File: config.mk
export PLATFORM = ihp-sg13g2
export DESIGN_NAME = imem_loader
export DESIGN_NICKNAME = d
export VERILOG_FILES = /design/src/rtl/imem_loader.sv
export SDC_FILE = /design/constraint.sdc
export NUM_CORES = 1
export LEC_CHECK = 0
export BUFFER_PORTS_ARGS = -buffer_cell sg13g2_buf_4
export CAP_MARGIN = 25
export CORE_ASPECT_RATIO = 2
export CORE_MARGIN = 18
export CORE_UTILIZATION = 54
export CTS_BUF_LIST = sg13g2_buf_8
export DETAILED_ROUTE_END_ITERATION = 10
export GPL_ROUTABILITY_DRIVEN = 0
export PLACE_DENSITY = 0.8
export SYNTH_ARGS = -nofsm -noshare
export SYNTH_HDL_FRONTEND = slang
export SYNTH_SLANG_ARGS = --single-unit
export TNS_END_PERCENT = 100
File: constraint.sdc
create_clock -name clk -period 1.55 [get_ports clk]
set_input_delay 0.155 -clock clk [delete_from_list [all_inputs] [get_ports clk]]
set_output_delay 0.155 -clock clk [all_outputs]
set_load 0.05 [all_outputs]
File: src/rtl/imem_loader.sv
// Instruction-memory loader: assembles a little-endian word-count-prefixed byte
// stream into 32-bit words, writes them to IMEM and holds the core until done.
`timescale 1ns/1ps
module imem_loader #(
    parameter int unsigned MAX_WORDS      = 256,
    parameter logic [31:0] BASE_ADDR      = 32'h0000_0000,
    parameter int unsigned TIMEOUT_CYCLES = 100000
) (
    input  logic        clk,
    input  logic        rst,
    input  logic        start,
    input  logic        byte_valid,
    input  logic [7:0]  byte_data,
    output logic        byte_ready,
    output logic        imem_we,
    output logic [31:0] imem_addr,
    output logic [31:0] imem_wdata,
    output logic        core_rst_n,
    output logic        done,
    output logic        error
);

    localparam int WI_W = $clog2(MAX_WORDS + 1);
    localparam int TO_W = (TIMEOUT_CYCLES > 2) ? $clog2(TIMEOUT_CYCLES) : 1;
    localparam logic [TO_W-1:0] TO_LAST =
        TO_W'((TIMEOUT_CYCLES > 0) ? (TIMEOUT_CYCLES - 1) : 0);
    localparam logic [31:0] MAX_N = 32'(MAX_WORDS);
    localparam bit TO_EN = (TIMEOUT_CYCLES != 0);

    typedef enum logic [2:0] {
        S_IDLE,
        S_LEN,
        S_DATA,
        S_WRITE,
        S_DONE,
        S_ERR
    } state_t;

    state_t          state_q, state_d;
    logic [1:0]      byte_cnt_q, byte_cnt_d;
    logic [WI_W-1:0] word_idx_q, word_idx_d;
    logic [TO_W-1:0] to_cnt_q, to_cnt_d;
    logic [31:0]     len_q, len_d;
    logic [31:0]     word_q, word_d;
    logic            imem_we_q, imem_we_d;
    logic [31:0]     imem_addr_q, imem_addr_d;
    logic [31:0]     imem_wdata_q, imem_wdata_d;
    logic            core_rst_n_q, core_rst_n_d;
    logic            done_q, done_d;
    logic            error_q, error_d;

    logic        accept;
    logic        last_byte;
    logic        timed_out;
    logic        last_word;
    logic [4:0]  lane_lsb;
    logic [31:0] word_off;

    assign byte_ready = (state_q == S_LEN) || (state_q == S_DATA);
    assign accept     = byte_valid && byte_ready;
    assign last_byte  = (byte_cnt_q == 2'd3);
    assign lane_lsb   = {byte_cnt_q, 3'b000};
    assign timed_out  = TO_EN && !accept && (to_cnt_q == TO_LAST);
    assign last_word  = (32'(word_idx_q) == (len_q - 32'd1));
    assign word_off   = 32'(word_idx_q) << 2;

    // State and datapath registers
    always_ff @(posedge clk) begin
        if (rst) begin
            state_q      <= S_IDLE;
            byte_cnt_q   <= '0;
            word_idx_q   <= '0;
            to_cnt_q     <= '0;
            len_q        <= '0;
            word_q       <= '0;
            imem_we_q    <= 1'b0;
            imem_addr_q  <= BASE_ADDR;
            imem_wdata_q <= '0;
            core_rst_n_q <= 1'b0;
            done_q       <= 1'b0;
            error_q      <= 1'b0;
        end else begin
            state_q      <= state_d;
            byte_cnt_q   <= byte_cnt_d;
            word_idx_q   <= word_idx_d;
            to_cnt_q     <= to_cnt_d;
            len_q        <= len_d;
            word_q       <= word_d;
            imem_we_q    <= imem_we_d;
            imem_addr_q  <= imem_addr_d;
            imem_wdata_q <= imem_wdata_d;
            core_rst_n_q <= core_rst_n_d;
            done_q       <= done_d;
            error_q      <= error_d;
        end
    end

    // Next-state and counter logic
    always_comb begin
        state_d    = state_q;
        byte_cnt_d = byte_cnt_q;
        word_idx_d = word_idx_q;
        to_cnt_d   = to_cnt_q;
        len_d      = len_q;
        word_d     = word_q;

        case (state_q)
            S_IDLE, S_DONE, S_ERR: begin
                if (start) begin
                    state_d    = S_LEN;
                    byte_cnt_d = '0;
                    word_idx_d = '0;
                    to_cnt_d   = '0;
                end
            end
            S_LEN: begin
                if (accept) begin
                    len_d[lane_lsb +: 8] = byte_data;
                    byte_cnt_d           = byte_cnt_q + 2'd1;
                    to_cnt_d             = '0;
                    if (last_byte) begin
                        // len_d is the full 32-bit count, so huge N is rejected too
                        if ((len_d == 32'd0) || (len_d > MAX_N)) begin
                            state_d = S_ERR;
                        end else begin
                            state_d = S_DATA;
                        end
                    end
                end else if (timed_out) begin
                    state_d = S_ERR;
                end else if (TO_EN) begin
                    to_cnt_d = to_cnt_q + 1'b1;
                end
            end
            S_DATA: begin
                if (accept) begin
                    word_d[lane_lsb +: 8] = byte_data;
                    byte_cnt_d            = byte_cnt_q + 2'd1;
                    to_cnt_d              = '0;
                    if (last_byte) begin
                        state_d = S_WRITE;
                    end
                end else if (timed_out) begin
                    state_d = S_ERR;
                end else if (TO_EN) begin
                    to_cnt_d = to_cnt_q + 1'b1;
                end
            end
            S_WRITE: begin
                if (last_word) begin
                    state_d = S_DONE;
                end else begin
                    word_idx_d = word_idx_q + 1'b1;
                    state_d    = S_DATA;
                end
            end
            default: begin
                state_d = S_IDLE;
            end
        endcase
    end

    // Registered outputs, decoded from the upcoming state
    always_comb begin
        imem_we_d    = (state_q == S_DATA) && accept && last_byte;
        imem_addr_d  = imem_addr_q;
        imem_wdata_d = imem_wdata_q;
        if (imem_we_d) begin
            imem_addr_d  = BASE_ADDR + word_off;
            imem_wdata_d = word_d;
        end
        core_rst_n_d = (state_d == S_DONE);
        done_d       = (state_d == S_DONE);
        error_d      = (state_d == S_ERR);
    end

    assign imem_we    = imem_we_q;
    assign imem_addr  = imem_addr_q;
    assign imem_wdata = imem_wdata_q;
    assign core_rst_n = core_rst_n_q;
    assign done       = done_q;
    assign error      = error_q;

endmodule

==> results of run 1 <==
==> flip-flops by register name, summed over array words and instances, names as in the netlist <==
signal	count
imem_addr	9
word_q	24
len_q	32
error	1
imem_we	1
word_idx_q	9
to_cnt_q	17
byte_cnt_q	2
state_q	3
done	1
imem_wdata	32
==> area by class of cell <==
| type | instances | area share, % |
|---|---|---|
| tie | 154 | 7.17 |
| inverter | 14 | 0.489 |
| multi-input combinational | 532 | 32.6 |
| clock buffer | 49 | 7.42 |
| timing repair buffer | 165 | 11.0 |
| sequential | 131 | 41.2 |
| clock inverter | 3 | 0.105 |
==> placed cells by master (no fill, tap or decap), drive strengths merged, types with 4 or more instances in the layout <==
master / instances
buf: 213
nand2: 178
tiehi: 131
dfrbpq: 131
a21oi: 92
nor2: 46
nor2b: 36
mux2: 29
tielo: 23
nor4: 19
xnor2: 18
inv: 17
o21ai: 16
nand3: 12
nor3: 11
and2: 10
nand2b: 10
or2: 9
nand4: 8
or3: 8
a22oi: 7
xor2: 6
a21o: 5
and3: 4
==> kinds of logic after synthesis <==
group	count (synthesis)
AOI/OAI and AO/OA	123
xor gates and xnor gates	24
muxes	29
buffers and inverters	101
DFF	131
other	2
and+or+nand+nor	356
==> critical path, delay by kind of cell (launching register included) <==
family / cells / cell delay [ps]
compound gates: 5 / 660
simple gates: 2 / 450
flops: 1 / 200
buf+inv: 1 / 130
==> stage by stage <==
step                      TNS, ps  instances  util (%)  cell area (um^2)
final                       -23.3       1048      69.4             15600
after CTS                       0       1038      68.8             15400
after floorplan                 0        918         -             13400
after global routing         -662       1048      69.4             15600
after global placement       -437        983      63.3             14200
after detailed placement     -380        983      63.3             14200
==> timing repair <==
action / CTS / global route
endpoints found under the hold margin: 0 / 1
resized for setup: 2 / 14
setup endpoints to repair: 13 / 23
pin swaps: 2 / 13
gates cloned: 0 / 0
hold buffers: 0 / 1
setup buffers: 3 / 9
==> per-layer routing <==
layer	track usage [%]	share of wire (%)	wire, um	up-vias
Metal2	26.7	59	13800	2525
Metal1	-	-	-	3037
Metal5	0	0	0	-
Metal4	0.499	5.2	1230	0
Metal3	11.5	36	8440	193
==> power by group through the flow <==
stage	clock, uW	sequential (uW)	combinational, uW
3_3_place_gp	0	4650	340
6_report	3430	4610	370
5_1_grt	3630	4610	406
3_5_place_dp	0	4650	343
4_1_cts	3450	4610	348
2_1_floorplan	0	4640	277
==> path summary, 6_finish.rpt <==
kind	slack (ps)	endpoint	depth (start not counted)	from
hold / removal	80	len_q[16]	3	byte_data[0]
setup / recovery	-20	word_idx_q[4]	8	len_q[0]
hold reg to reg	290	imem_wdata[21]	2	word_q[21]
setup reg to reg	-20	word_idx_q[4]	8	len_q[0]
==> reports/results.tsv, run 1 <==
stage	metric	value	unit
outcome	status	finished, violations left	
outcome	failed_checks	fanout limit, setup timing	
cells_and_area	sequential_cell_area	6430	um^2
route	drt-wirelength-per-cell	22.4	um
cells_and_area	antennaDiodeCount	0	
setup_path	cp-start-kind	flop	
yosys	yosysWarningCount	1	
grt	first_global_vias	5646	
timing	final_period_minus_worst_setup_slack	1570	ps
setup_path	required	1720	ps
die	core_area	22500	um^2
setup_path	timing.critical_path.mode_cell	sg13g2_o21ai_1	
cts	cts_buffer_depth	3	
power	power.share.combinational	4.4	%
timing	timing.final.crit_share	102	%
yosys	post_synth_mux_area_share	4.29	%
power	powerDensity	540	nW/um^2
cts	htree_levels	5	
cells_and_area	layout-drive-gt1-share	14.4	%
timing	maxClockFrequency	636	MHz
route	vias_per_cell	5.49	
setup_path	cp_slowest_stage_delay	290	ps
cts	cts_sinks	131	
cts	clk_pin_slew	30	ps
grt	antenna_violations_before_repair	0	
power	power.net_switching	1390	uW
placement	detailedPlacementHpwl	17700	um
die	die_y	249	um
power	total_power	8410	uW
power	vdd_ir_drop_max	6.95	mV
cells_and_area	net_count_final	1059	
power	internal-power	7020	uW
route	routed-via-count	5755	
timing	slew_viol_final	0	
timing	timing_worst_slew_pin_value	284	ps
grt	pin_count_of_the_biggest_net_entering_global_routing	17	
yosys	synth_cell_types	37	
yosys	synth_top_area_cell	sg13g2_dfrbpq_1	
cts	cts_made_buffers	49	
grt	grt_pass1_wl	37200	um
hold_path	hold_path_class	primary input to flop	
placement	detailedPlace.worstSlack	-90.8	ps
grt	grt.total_usage	9.26	%
setup_path	worst_ep_arrival_time	1740	ps
grt	grt_remaining_overflow	0	
cts	tritoncts	built	
timing	final_number_of_setup_violating_endpoints	1	
yosys	synthTopCellsByArea	sg13g2_dfrbpq_1 52%, sg13g2_nand2_1 10%, sg13g2_a21oi_1 6.7%, sg13g2_buf_1 4.3%, sg13g2_mux2_1 4.3%	
yosys	synth_compound_gate_area_share	9.55	%
route	drt_iter0_drc	350	
timing	clock-skew-final	5.35	ps
die	initial_core_utilization	54.7	%
yosys	predominant_post_synthesis_flop_cell	sg13g2_dfrbpq_1	
yosys	xor_xnor_fraction_of_synth_area	2.84	%
route	ant_nets	0	
timing	rsz0062_at_grt	true	
yosys	post-synth-top-count-cell	sg13g2_nand2_1	
die	placement_rows	56	
yosys	synth_common_cells	176 x sg13g2_nand2_1, 131 x sg13g2_dfrbpq_1, 91 x sg13g2_a21oi_1	
setup_path	critical-path-slowest-cell	sg13g2_or4_2	
timing	timing.max_slew.rel_slack	88.7	%
route	totalWireLength	23500	um
die	fp.dieArea	35500	um^2
die	die_w	143	um
power	cellLeakagePower	0.515	uW
die	n_tap_cell	0	
cts	ctsRootBufferMaster	sg13g2_buf_8	
yosys	synth_sequential_area_ratio	52.3	%
timing	fin_ws	-23.3	ps
yosys	post_synthesis_cells	766	
setup_path	crit_path_max_fanout	5	
setup_path	worstPathCellList	or4_2 > o21ai_1 > nand4_1 > a22oi_1 > buf_2 > a21oi_1 > o21ai_1 > o21ai_1	
cells_and_area	syn_to_final_growth	27.0	%
power	switching_share_of_total_power	16.5	%
timing	fin_worst_hold_slack	75.8	ps
setup_path	worstSetupPathType	flop to flop	
cells_and_area	layout_filler_cell_count	1108	
timing	timing.final.hold_violations	0	
power	share_seq_of_total_power	54.8	%
yosys	ys_ff_latch	131	
yosys	syn-mean-instance-area	16.0	um^2
flow_run	timing.max_cap.violations	0	
yosys	synthDominantCellAreaShare	52.3	%
cells_and_area	multi_input_comb_area	5080	um^2
route	drt_drc_violations_left	0	
yosys	netlist_area	12300	um^2
die	design.portCount	81	
setup_path	endpoint_kind	flop	
yosys	synth_simple_gate_area_share	24.3	%
yosys	synth_comb_area_leader	simple AND/OR/NAND/NOR gates	
placement	placement.io_buffers	57	
cts	worst_skew_late_latency	300	ps
timing	fanout_violations	1	
route	drtPass1Iterations	5	
power	share_clk_of_total_power	40.8	%
Power figures use the tool's default switching activity.
==> run 2, diff against run 1 <==
--- a/config.mk
+++ b/config.mk
@@ -7,13 +7,16 @@
 export LEC_CHECK = 0
 export BUFFER_PORTS_ARGS = -buffer_cell sg13g2_buf_4
 export CAP_MARGIN = 25
+export CELL_PAD_IN_SITES_DETAIL_PLACEMENT = 0
+export CELL_PAD_IN_SITES_GLOBAL_PLACEMENT = 2
 export CORE_ASPECT_RATIO = 2
 export CORE_MARGIN = 18
-export CORE_UTILIZATION = 54
+export CORE_UTILIZATION = 36
 export CTS_BUF_LIST = sg13g2_buf_8
 export DETAILED_ROUTE_END_ITERATION = 10
 export GPL_ROUTABILITY_DRIVEN = 0
-export PLACE_DENSITY = 0.8
+export HOLD_SLACK_MARGIN = 0.12
+export PLACE_DENSITY_LB_ADDON = 0.1
 export SYNTH_ARGS = -nofsm -noshare
 export SYNTH_HDL_FRONTEND = slang
 export SYNTH_SLANG_ARGS = --single-unit
==> constraint.sdc (replaced) <==
create_clock -name clk -period 1.55 [get_ports clk]
set_input_delay 0.465 -clock clk [delete_from_list [all_inputs] [get_ports clk]]
set_output_delay 0.465 -clock clk [all_outputs]
set_load 0.05 [all_outputs]
==> reports/results.tsv, run 2 (synthesis gave the netlist of run 1 again) <==
stage	metric	value	unit	change
cts	worst_skew_late_latency	310	ps	was 300 ps
cts	cts_made_buffers	49		unchanged
outcome	failed_checks	fanout limit		was fanout limit, setup timing
die	core_area	33400	um^2	was 22500 um^2
die	fp.dieArea	49500	um^2	was 35500 um^2
hold_path	hold_path_class	flop to flop		was primary input to flop
power	power.net_switching	1410	uW	was 1390 uW
route	drt_iter0_drc	264		was 350
cells_and_area	final_core_utilization	47.5	%	was 69.4%
grt	grt.total_usage	7.35	%	was 9.26%
route	drtPass1Iterations	4		was 5
placement	dp_cells	1003		was 983
cts	cts_buffer_depth	3		unchanged
die	initial_core_utilization	36.7	%	was 54.7%
die	n_tap_cell	0		unchanged
timing	slew_viol_final	0		unchanged
cells_and_area	syn_to_final_growth	29.3	%	was 27.0%
route	drt-wirelength-per-cell	24.2	um	was 22.4 um
die	design.portCount	81		unchanged
cells_and_area	net_count_final	1079		was 1059
setup_path	cp_slowest_stage_delay	300	ps	was 290 ps
timing	timing.max_slew.rel_slack	87.1	%	was 88.7%
flow_run	timing.max_cap.violations	0		unchanged
timing	timing.final.hold_violations	0		unchanged
setup_path	critical-path-slowest-cell	sg13g2_or4_2		unchanged
cts	ctsRootBufferMaster	sg13g2_buf_8		unchanged
power	switching_share_of_total_power	16.7	%	was 16.5%
setup_path	crit_path_max_fanout	8		was 5
timing	fin_ws	10.8	ps	was -23.3 ps
outcome	status	finished, violations left		unchanged
timing	fanout_violations	1		unchanged
setup_path	required	1740	ps	was 1720 ps
cells_and_area	sequential_cell_area	6420	um^2	was 6430 um^2
timing	clock-skew-final	9.32	ps	was 5.35 ps
die	die_y	297	um	was 249 um
setup_path	cp-start-kind	flop		unchanged
timing	maxClockFrequency	650	MHz	was 636 MHz
cells_and_area	antennaDiodeCount	0		unchanged
cells_and_area	finalInstanceArea	15900	um^2	was 15600 um^2
timing	final_number_of_setup_violating_endpoints	0		was 1
route	routed-via-count	5745		was 5755
grt	grt_pass1_wl	41000	um	was 37200 um
power	total_power	8450	uW	was 8410 uW
setup_path	endpoint_kind	flop		unchanged
cells_and_area	multi_input_comb_area	5110	um^2	was 5080 um^2
timing	final_period_minus_worst_setup_slack	1540	ps	was 1570 ps
setup_path	cpLargestDelayFamily	simple AND/OR/NAND/NOR gates		was compound AO/OA/AOI/OAI gates
cells_and_area	layout-drive-gt1-share	15.4	%	was 14.4%
grt	antenna_violations_before_repair	0		unchanged
cts	htree_levels	5		unchanged
placement	placement.cell_area	14500	um^2	was 14200 um^2
placement	detailedPlace.worstSlack	-323	ps	was -90.8 ps
route	ant_nets	0		unchanged
cells_and_area	layout_filler_cell_count	2035		was 1108
setup_path	worst_ep_arrival_time	1730	ps	was 1740 ps
setup_path	timing.critical_path.mode_cell	sg13g2_nor4_1		was sg13g2_o21ai_1
power	share_seq_of_total_power	54.6	%	was 54.8%
cts	clk_pin_slew	30	ps	about the same
timing	timing.final.crit_share	99.3	%	was 102%
cells_and_area	layout.cells.most_common_list	176 x sg13g2_nand2_1, 131 x sg13g2_tiehi, 128 x sg13g2_dfrbpq_1		was 176 x sg13g2_nand2_1, 131 x sg13g2_tiehi, 125 x sg13g2_dfrbpq_1
route	drt_drc_violations_left	0		unchanged
cts	cts_sinks	131		unchanged
grt	grt_remaining_overflow	0		unchanged
placement	detailedPlacementHpwl	20100	um	was 17700 um
route	vias_per_cell	5.38		was 5.49
power	powerDensity	532	nW/um^2	was 540 nW/um^2
die	placement_rows	68		was 56
power	power.share.combinational	4.7	%	was 4.4%
die	die_w	167	um	was 143 um
cells_and_area	final_cell_count_no_fill	1068		was 1048
setup_path	worstSetupPathType	flop to flop		unchanged
setup_path	worstPathCellList	or4_2 > nor4_1 > or3_2 > and3_2 > a21o_2 > buf_8 > buf_1 > nor4_1 > or2_1		was or4_2 > o21ai_1 > nand4_1 > a22oi_1 > buf_2 > a21oi_1 > o21ai_1 > o21ai_1
power	share_clk_of_total_power	40.8	%	about the same
timing	timing_worst_slew_pin_value	323	ps	was 284 ps
placement	placement.io_buffers	57		unchanged
setup_path	critical_path.n_buffers_inverters	2		was 1
cts	tritoncts	built		unchanged
timing	rsz0062_at_grt	true		unchanged
grt	first_global_vias	5951		was 5646
cells_and_area	most_common_cell_after_layout_fill_and_taps_aside	sg13g2_nand2_1		unchanged
grt	pin_count_of_the_biggest_net_entering_global_routing	17		unchanged
route	totalWireLength	25800	um	was 23500 um
power	vdd_ir_drop_max	9.43	mV	was 6.95 mV
power	internal-power	7030	uW	was 7020 uW
power	cellLeakagePower	1.17	uW	was 0.515 uW
-- run 2: cell count changes in the layout (fill, tap and decap cells not counted) --
cell	delta
sg13g2_a21oi_1	-2
sg13g2_a21oi_2	+2
sg13g2_buf_1	+8
sg13g2_buf_4	+10
sg13g2_buf_8	+3
sg13g2_dfrbpq_1	+3
sg13g2_dfrbpq_2	-3
sg13g2_dlygate4sd3_1	-1
sg13g2_nor4_1	-2
sg13g2_nor4_2	+2
-- run 2: worst paths after layout --
path / start / end / slack [ps] / depth (start not counted)
max: len_q[1] / word_idx_q[6] / 10 / 9
min: word_q[22] / imem_wdata[22] / 290 / 2
max reg2reg: len_q[1] / word_idx_q[6] / 10 / 9
min reg2reg: word_q[22] / imem_wdata[22] / 290 / 2
-- run 2: metrics by stage --
| step | setup TNS (ps) | hold WS, ps |
|---|---|---|
| final | 0 | 294 |
| after global routing | -342 | 295 |
| after CTS | 0 | 286 |
| after detailed placement | -5430 | 288 |
| after global placement | -5090 | 284 |
| after floorplan | 0 | 273 |
-- run 2: what timing repair did --
action / in CTS / in global routing
setup buffers: 5 / 8
hold buffers: 0 / 0
pin swaps: 3 / 20
resized for setup: 6 / 9
setup endpoints to repair: 14 / 28
-- run 2: final cells by class --
class                           count  share of cell area, %
Tie cell                          154                   7.04
Clock inverter                      3                  0.103
Multi-Input combinational cell    532                   32.2
Clock buffer                       49                   7.28
Timing Repair Buffer              185                   12.4
Sequential cell                   131                   40.5
Inverter                           14                  0.480
-- run 2: power by group through the flow --
stage / sequential, uW / clock (uW) / combinational (uW)
detailed placement: 4650 / 0 / 371
floorplan: 4640 / 0 / 277
global route: 4610 / 3680 / 437
global placement: 4650 / 0 / 367
CTS: 4610 / 3500 / 378
finish: 4610 / 3440 / 393
-- run 2: per-layer routing --
| layer | global-route usage (%) | part of all wire (%) | wire, um |
|---|---|---|---|
| Metal2 | 20.6 | 60 | 15400 |
| Metal3 | 10.0 | 39 | 9970 |
| Metal4 | 0.0913 | 1.6 | 405 |
| Metal5 | 0 | 0 | 0 |
-- run 2: tightest hold or removal path, stage by stage, from the launching register on --
cell and delay, ps:
sg13g2_dfrbpq_1 170, sg13g2_nand2_1 30, sg13g2_a21oi_1 50
==> run 3, diff against run 2 <==
--- a/config.mk
+++ b/config.mk
@@ -5,13 +5,14 @@
 export SDC_FILE = /design/constraint.sdc
 export NUM_CORES = 1
 export LEC_CHECK = 0
+export ABC_AREA = 1
 export BUFFER_PORTS_ARGS = -buffer_cell sg13g2_buf_4
 export CAP_MARGIN = 25
 export CELL_PAD_IN_SITES_DETAIL_PLACEMENT = 0
 export CELL_PAD_IN_SITES_GLOBAL_PLACEMENT = 2
 export CORE_ASPECT_RATIO = 2
 export CORE_MARGIN = 18
-export CORE_UTILIZATION = 36
+export CORE_UTILIZATION = 35
 export CTS_BUF_LIST = sg13g2_buf_8
 export DETAILED_ROUTE_END_ITERATION = 10
 export GPL_ROUTABILITY_DRIVEN = 0
==> reports/results.tsv, run 3 <==
stage	metric	value	unit	change
yosys	netlist_area	12200	um^2	was 12300 um^2
timing	final_period_minus_worst_setup_slack	1570	ps	was 1540 ps
placement	placement.io_buffers	57		unchanged
die	n_tap_cell	0		unchanged
grt	grt.total_usage	8.18	%	was 7.35%
power	share_clk_of_total_power	37.9	%	was 40.8%
yosys	ys_ff_latch	131		unchanged
timing	rsz0062_at_grt	true		unchanged
grt	grt_remaining_overflow	0		unchanged
yosys	synth_sequential_area_ratio	52.7	%	was 52.3%
hold_path	hold_path_class	flop to flop		unchanged
die	die_w	168	um	was 167 um
power	cellLeakagePower	1.14	uW	was 1.17 uW
setup_path	endpoint_of_the_worst_setup_timing_path	word_idx_q[7]		was word_idx_q[6]
cts	clk_pin_slew	20	ps	was 30 ps
cells_and_area	net_count_final	1285		was 1079
setup_path	endpoint_kind	flop		unchanged
cells_and_area	final_core_utilization	50.0	%	was 47.5%
cts	htree_levels	5		unchanged
outcome	status	finished, violations left		unchanged
hold_path	holdPathStages	2		unchanged
grt	globalRoutemetal3Util	10.5	%	was 10.0%
cells_and_area	syn_to_final_growth	40.8	%	was 29.3%
setup_path	worst_r2r_endpoint	word_idx_q[7]		was word_idx_q[6]
power	switching_share_of_total_power	19.4	%	was 16.7%
route	vias_per_cell	5.04		was 5.38
cells_and_area	antennaDiodeCount	0		unchanged
die	fp.dieArea	50400	um^2	was 49500 um^2
route	ant_nets	0		unchanged
route	totalWireLength	29400	um	was 25800 um
power	power.net_switching	1770	uW	was 1410 uW
timing	clock-skew-final	5.97	ps	was 9.32 ps
cts	holdBufCountCts	0		unchanged
yosys	synthDominantCellAreaShare	52.7	%	was 52.3%
power	power.share.combinational	10.5	%	was 4.7%
cts	cts_sinks	131		unchanged
route	routed-via-count	6425		was 5745
power	internal-power	7380	uW	was 7030 uW
flow_run	timing.max_cap.violations	0		unchanged
setup_path	reg2reg_slack	-20	ps	was 10 ps
cts	cts_buffer_depth	3		unchanged
cells_and_area	layout-drive-gt1-share	18.4	%	was 15.4%
setup_path	required	1720	ps	was 1740 ps
yosys	post_synthesis_cells	832		was 766
cells_and_area	layout_filler_cell_count	2135		was 2035
timing	fanout_violations	1		unchanged
grt	grt_pass1_wl	45500	um	was 41000 um
yosys	yosysWarningCount	1		unchanged
timing	maxClockFrequency	637	MHz	was 650 MHz
cts	cts_made_buffers	49		unchanged
yosys	syn-mean-instance-area	14.6	um^2	was 16.0 um^2
yosys	synth_top_area_cell	sg13g2_dfrbpq_1		unchanged
timing	timing.max_slew.rel_slack	90.6	%	was 87.1%
die	initial_core_utilization	35.5	%	was 36.7%
route	drtPass1Iterations	4		unchanged
die	core_area	34300	um^2	was 33400 um^2
yosys	synth_common_cells	131 x sg13g2_dfrbpq_1, 118 x sg13g2_nand2_1, 105 x sg13g2_a21oi_1		was 176 x sg13g2_nand2_1, 131 x sg13g2_dfrbpq_1, 91 x sg13g2_a21oi_1
timing	slew_viol_final	0		unchanged
setup_path	cp-start-kind	flop		unchanged
yosys	synthTopCellsByArea	sg13g2_dfrbpq_1 53%, sg13g2_a21oi_1 7.8%, sg13g2_o21ai_1 7.4%, sg13g2_nand2_1 7.0%, sg13g2_nor2_1 5.7%		was sg13g2_dfrbpq_1 52%, sg13g2_nand2_1 10%, sg13g2_a21oi_1 6.7%, sg13g2_buf_1 4.3%, sg13g2_mux2_1 4.3%
yosys	post-synth-top-count-cell	sg13g2_dfrbpq_1		was sg13g2_nand2_1
timing	fin_ws	-19.8	ps	was 10.8 ps
cells_and_area	layout.cells.most_common_list	208 x sg13g2_buf_1, 131 x sg13g2_tiehi, 124 x sg13g2_dfrbpq_1		was 176 x sg13g2_nand2_1, 131 x sg13g2_tiehi, 128 x sg13g2_dfrbpq_1
die	design.portCount	81		unchanged
timing	final_number_of_setup_violating_endpoints	5		was 0
power	vdd_ir_drop_max	9.33	mV	was 9.43 mV
cts	ctsRootBufferMaster	sg13g2_buf_8		unchanged
yosys	synth_cell_types	30		was 37
setup_path	worstSetupPathType	flop to flop		unchanged
outcome	failed_checks	fanout limit, setup timing		was fanout limit
setup_path	ff2ff_path_depth	14		was 9
timing	timing.final.hold_violations	0		unchanged
timing	timing.final.crit_share	101	%	was 99.3%
grt	grtUsagemetal4	0.0453	%	was 0.0913%
setup_path	worstSetupStartpoint	len_q[0]		was len_q[1]
timing	timing_worst_slew_pin_value	235	ps	was 323 ps
cts	worst_skew_late_latency	300	ps	was 310 ps
power	share_seq_of_total_power	51.6	%	was 54.6%
grt	gr_busiest_metal	Metal2		unchanged
setup_path	worst_ep_arrival_time	1740	ps	was 1730 ps
placement	detailedPlacementHpwl	23600	um	was 20100 um
setup_path	reg2reg_from	len_q[0]		was len_q[1]
grt	first_global_vias	6599		was 5951
route	drt_iter0_drc	374		was 264
yosys	predominant_post_synthesis_flop_cell	sg13g2_dfrbpq_1		unchanged
die	placement_rows	69		was 68
cts	tritoncts	built		unchanged
power	total_power	9150	uW	was 8450 uW
setup_path	crit_path_max_fanout	7		was 8
cells_and_area	most_common_cell_after_layout_fill_and_taps_aside	sg13g2_buf_1		was sg13g2_nand2_1
grt	antenna_violations_before_repair	0		unchanged
die	die_y	300	um	was 297 um
power	powerDensity	533	nW/um^2	was 532 nW/um^2
grt	pin_count_of_the_biggest_net_entering_global_routing	17		unchanged
route	drt-wirelength-per-cell	23.1	um	was 24.2 um
grt	grt_util_metal2	23.8	%	was 20.6%
route	drt_drc_violations_left	0		unchanged
==> run 3: changes by cell type after synthesis, sizes merged, moves of 28 or more <==
cell / change
o21ai: +84
inv: +80
nand2: -55
nor2: +55
mux2: -29
nor2b: -28
==> run 3: worst min-delay path by stage <==
stage                   startpoint        endpoint  slack, ps
global placement       to_cnt_q[3]     to_cnt_q[3]        290
finish              imem_wdata[24]  imem_wdata[24]        300
global route                   rst      word_q[12]        300
floorplan                len_q[13]       len_q[13]        280
CTS                 imem_wdata[24]  imem_wdata[24]        300
detailed placement  imem_wdata[24]  imem_wdata[24]        290
==> run 3: power by group through the flow <==
| stage | Combinational [uW] | Sequential (uW) | Clock, uW |
|---|---|---|---|
| final | 962 | 4720 | 3470 |
| after global routing | 1070 | 4720 | 3720 |
| after CTS | 903 | 4720 | 3530 |
| after detailed placement | 853 | 4750 | 0 |
| after global placement | 859 | 4750 | 0 |
| after floorplan | 497 | 4750 | 0 |
==> run 3: layout make-up <==
cell class,instances,area (um^2),share of cell area [%]
Inverter,94,543,3.16
Clock inverter,3,16.3,0.0952
Multi-Input combinational cell,540,4980,29.0
Tie cell,154,1120,6.51
Clock buffer,49,1160,6.74
Sequential cell,131,6430,37.5
Timing Repair Buffer,303,2920,17.0
==> run 3: worst max-delay path: stages, from the launching register on <==
cell and delay [ps]:
sg13g2_dfrbpq_1 180, sg13g2_nor2_2 60, sg13g2_buf_2 80, sg13g2_buf_1 80, sg13g2_xnor2_1 120, sg13g2_xnor2_1 110
sg13g2_nand3b_1 120, sg13g2_nor3_2 120, sg13g2_nand2_1 80, sg13g2_nor2_2 60, sg13g2_nand2_2 80, sg13g2_nand2_2 70
sg13g2_buf_8 100, sg13g2_nand3_1 100, sg13g2_a21oi_2 80
==> run 3: metal layers <==
metal   part of all wire, %  up-vias  wire length [um]
Metal2                   60     2742             17500
Metal3                   36      120             10600
Metal5                    0        -                 0
Metal1                    -     3563                 -
Metal4                  4.4        0              1300
==> run 3: logic make-up after synthesis <==
| kind of cell | Yosys count | synth area share (%) |
|---|---|---|
| other cells | 2 | 0.119 |
| flops | 131 | 52.7 |
| buf+inv | 159 | 8.50 |
| compound gates | 230 | 17.7 |
| xor+xnor | 9 | 1.07 |
| simple gates | 301 | 20.0 |
==> run 3: metrics by stage <==
| step | cells | worst slack, ps | setup TNS, ps | hold slack, ps | area, um^2 |
|---|---|---|---|---|---|
| 4_1_cts | 1258 | -41.3 | -285 | 303 | 16800 |
| 2_1_floorplan | 984 | 90.0 | 0 | 282 | 13300 |
| 3_5_place_dp | 1199 | -221 | -4170 | 294 | 15400 |
| 5_1_grt | 1274 | -172 | -1780 | 301 | 17200 |
| 6_report | 1274 | -19.8 | -51.7 | 300 | 17200 |
| 3_3_place_gp | 1198 | -196 | -3590 | 293 | 15400 |
==> run 3: timing repair <==
item                                    CTS  global route
setup buffers                             8            18
endpoints found under the hold margin     0             0
gates resized for setup                  29            58
pin swaps                                12            32
endpoints found under the setup margin   14            43
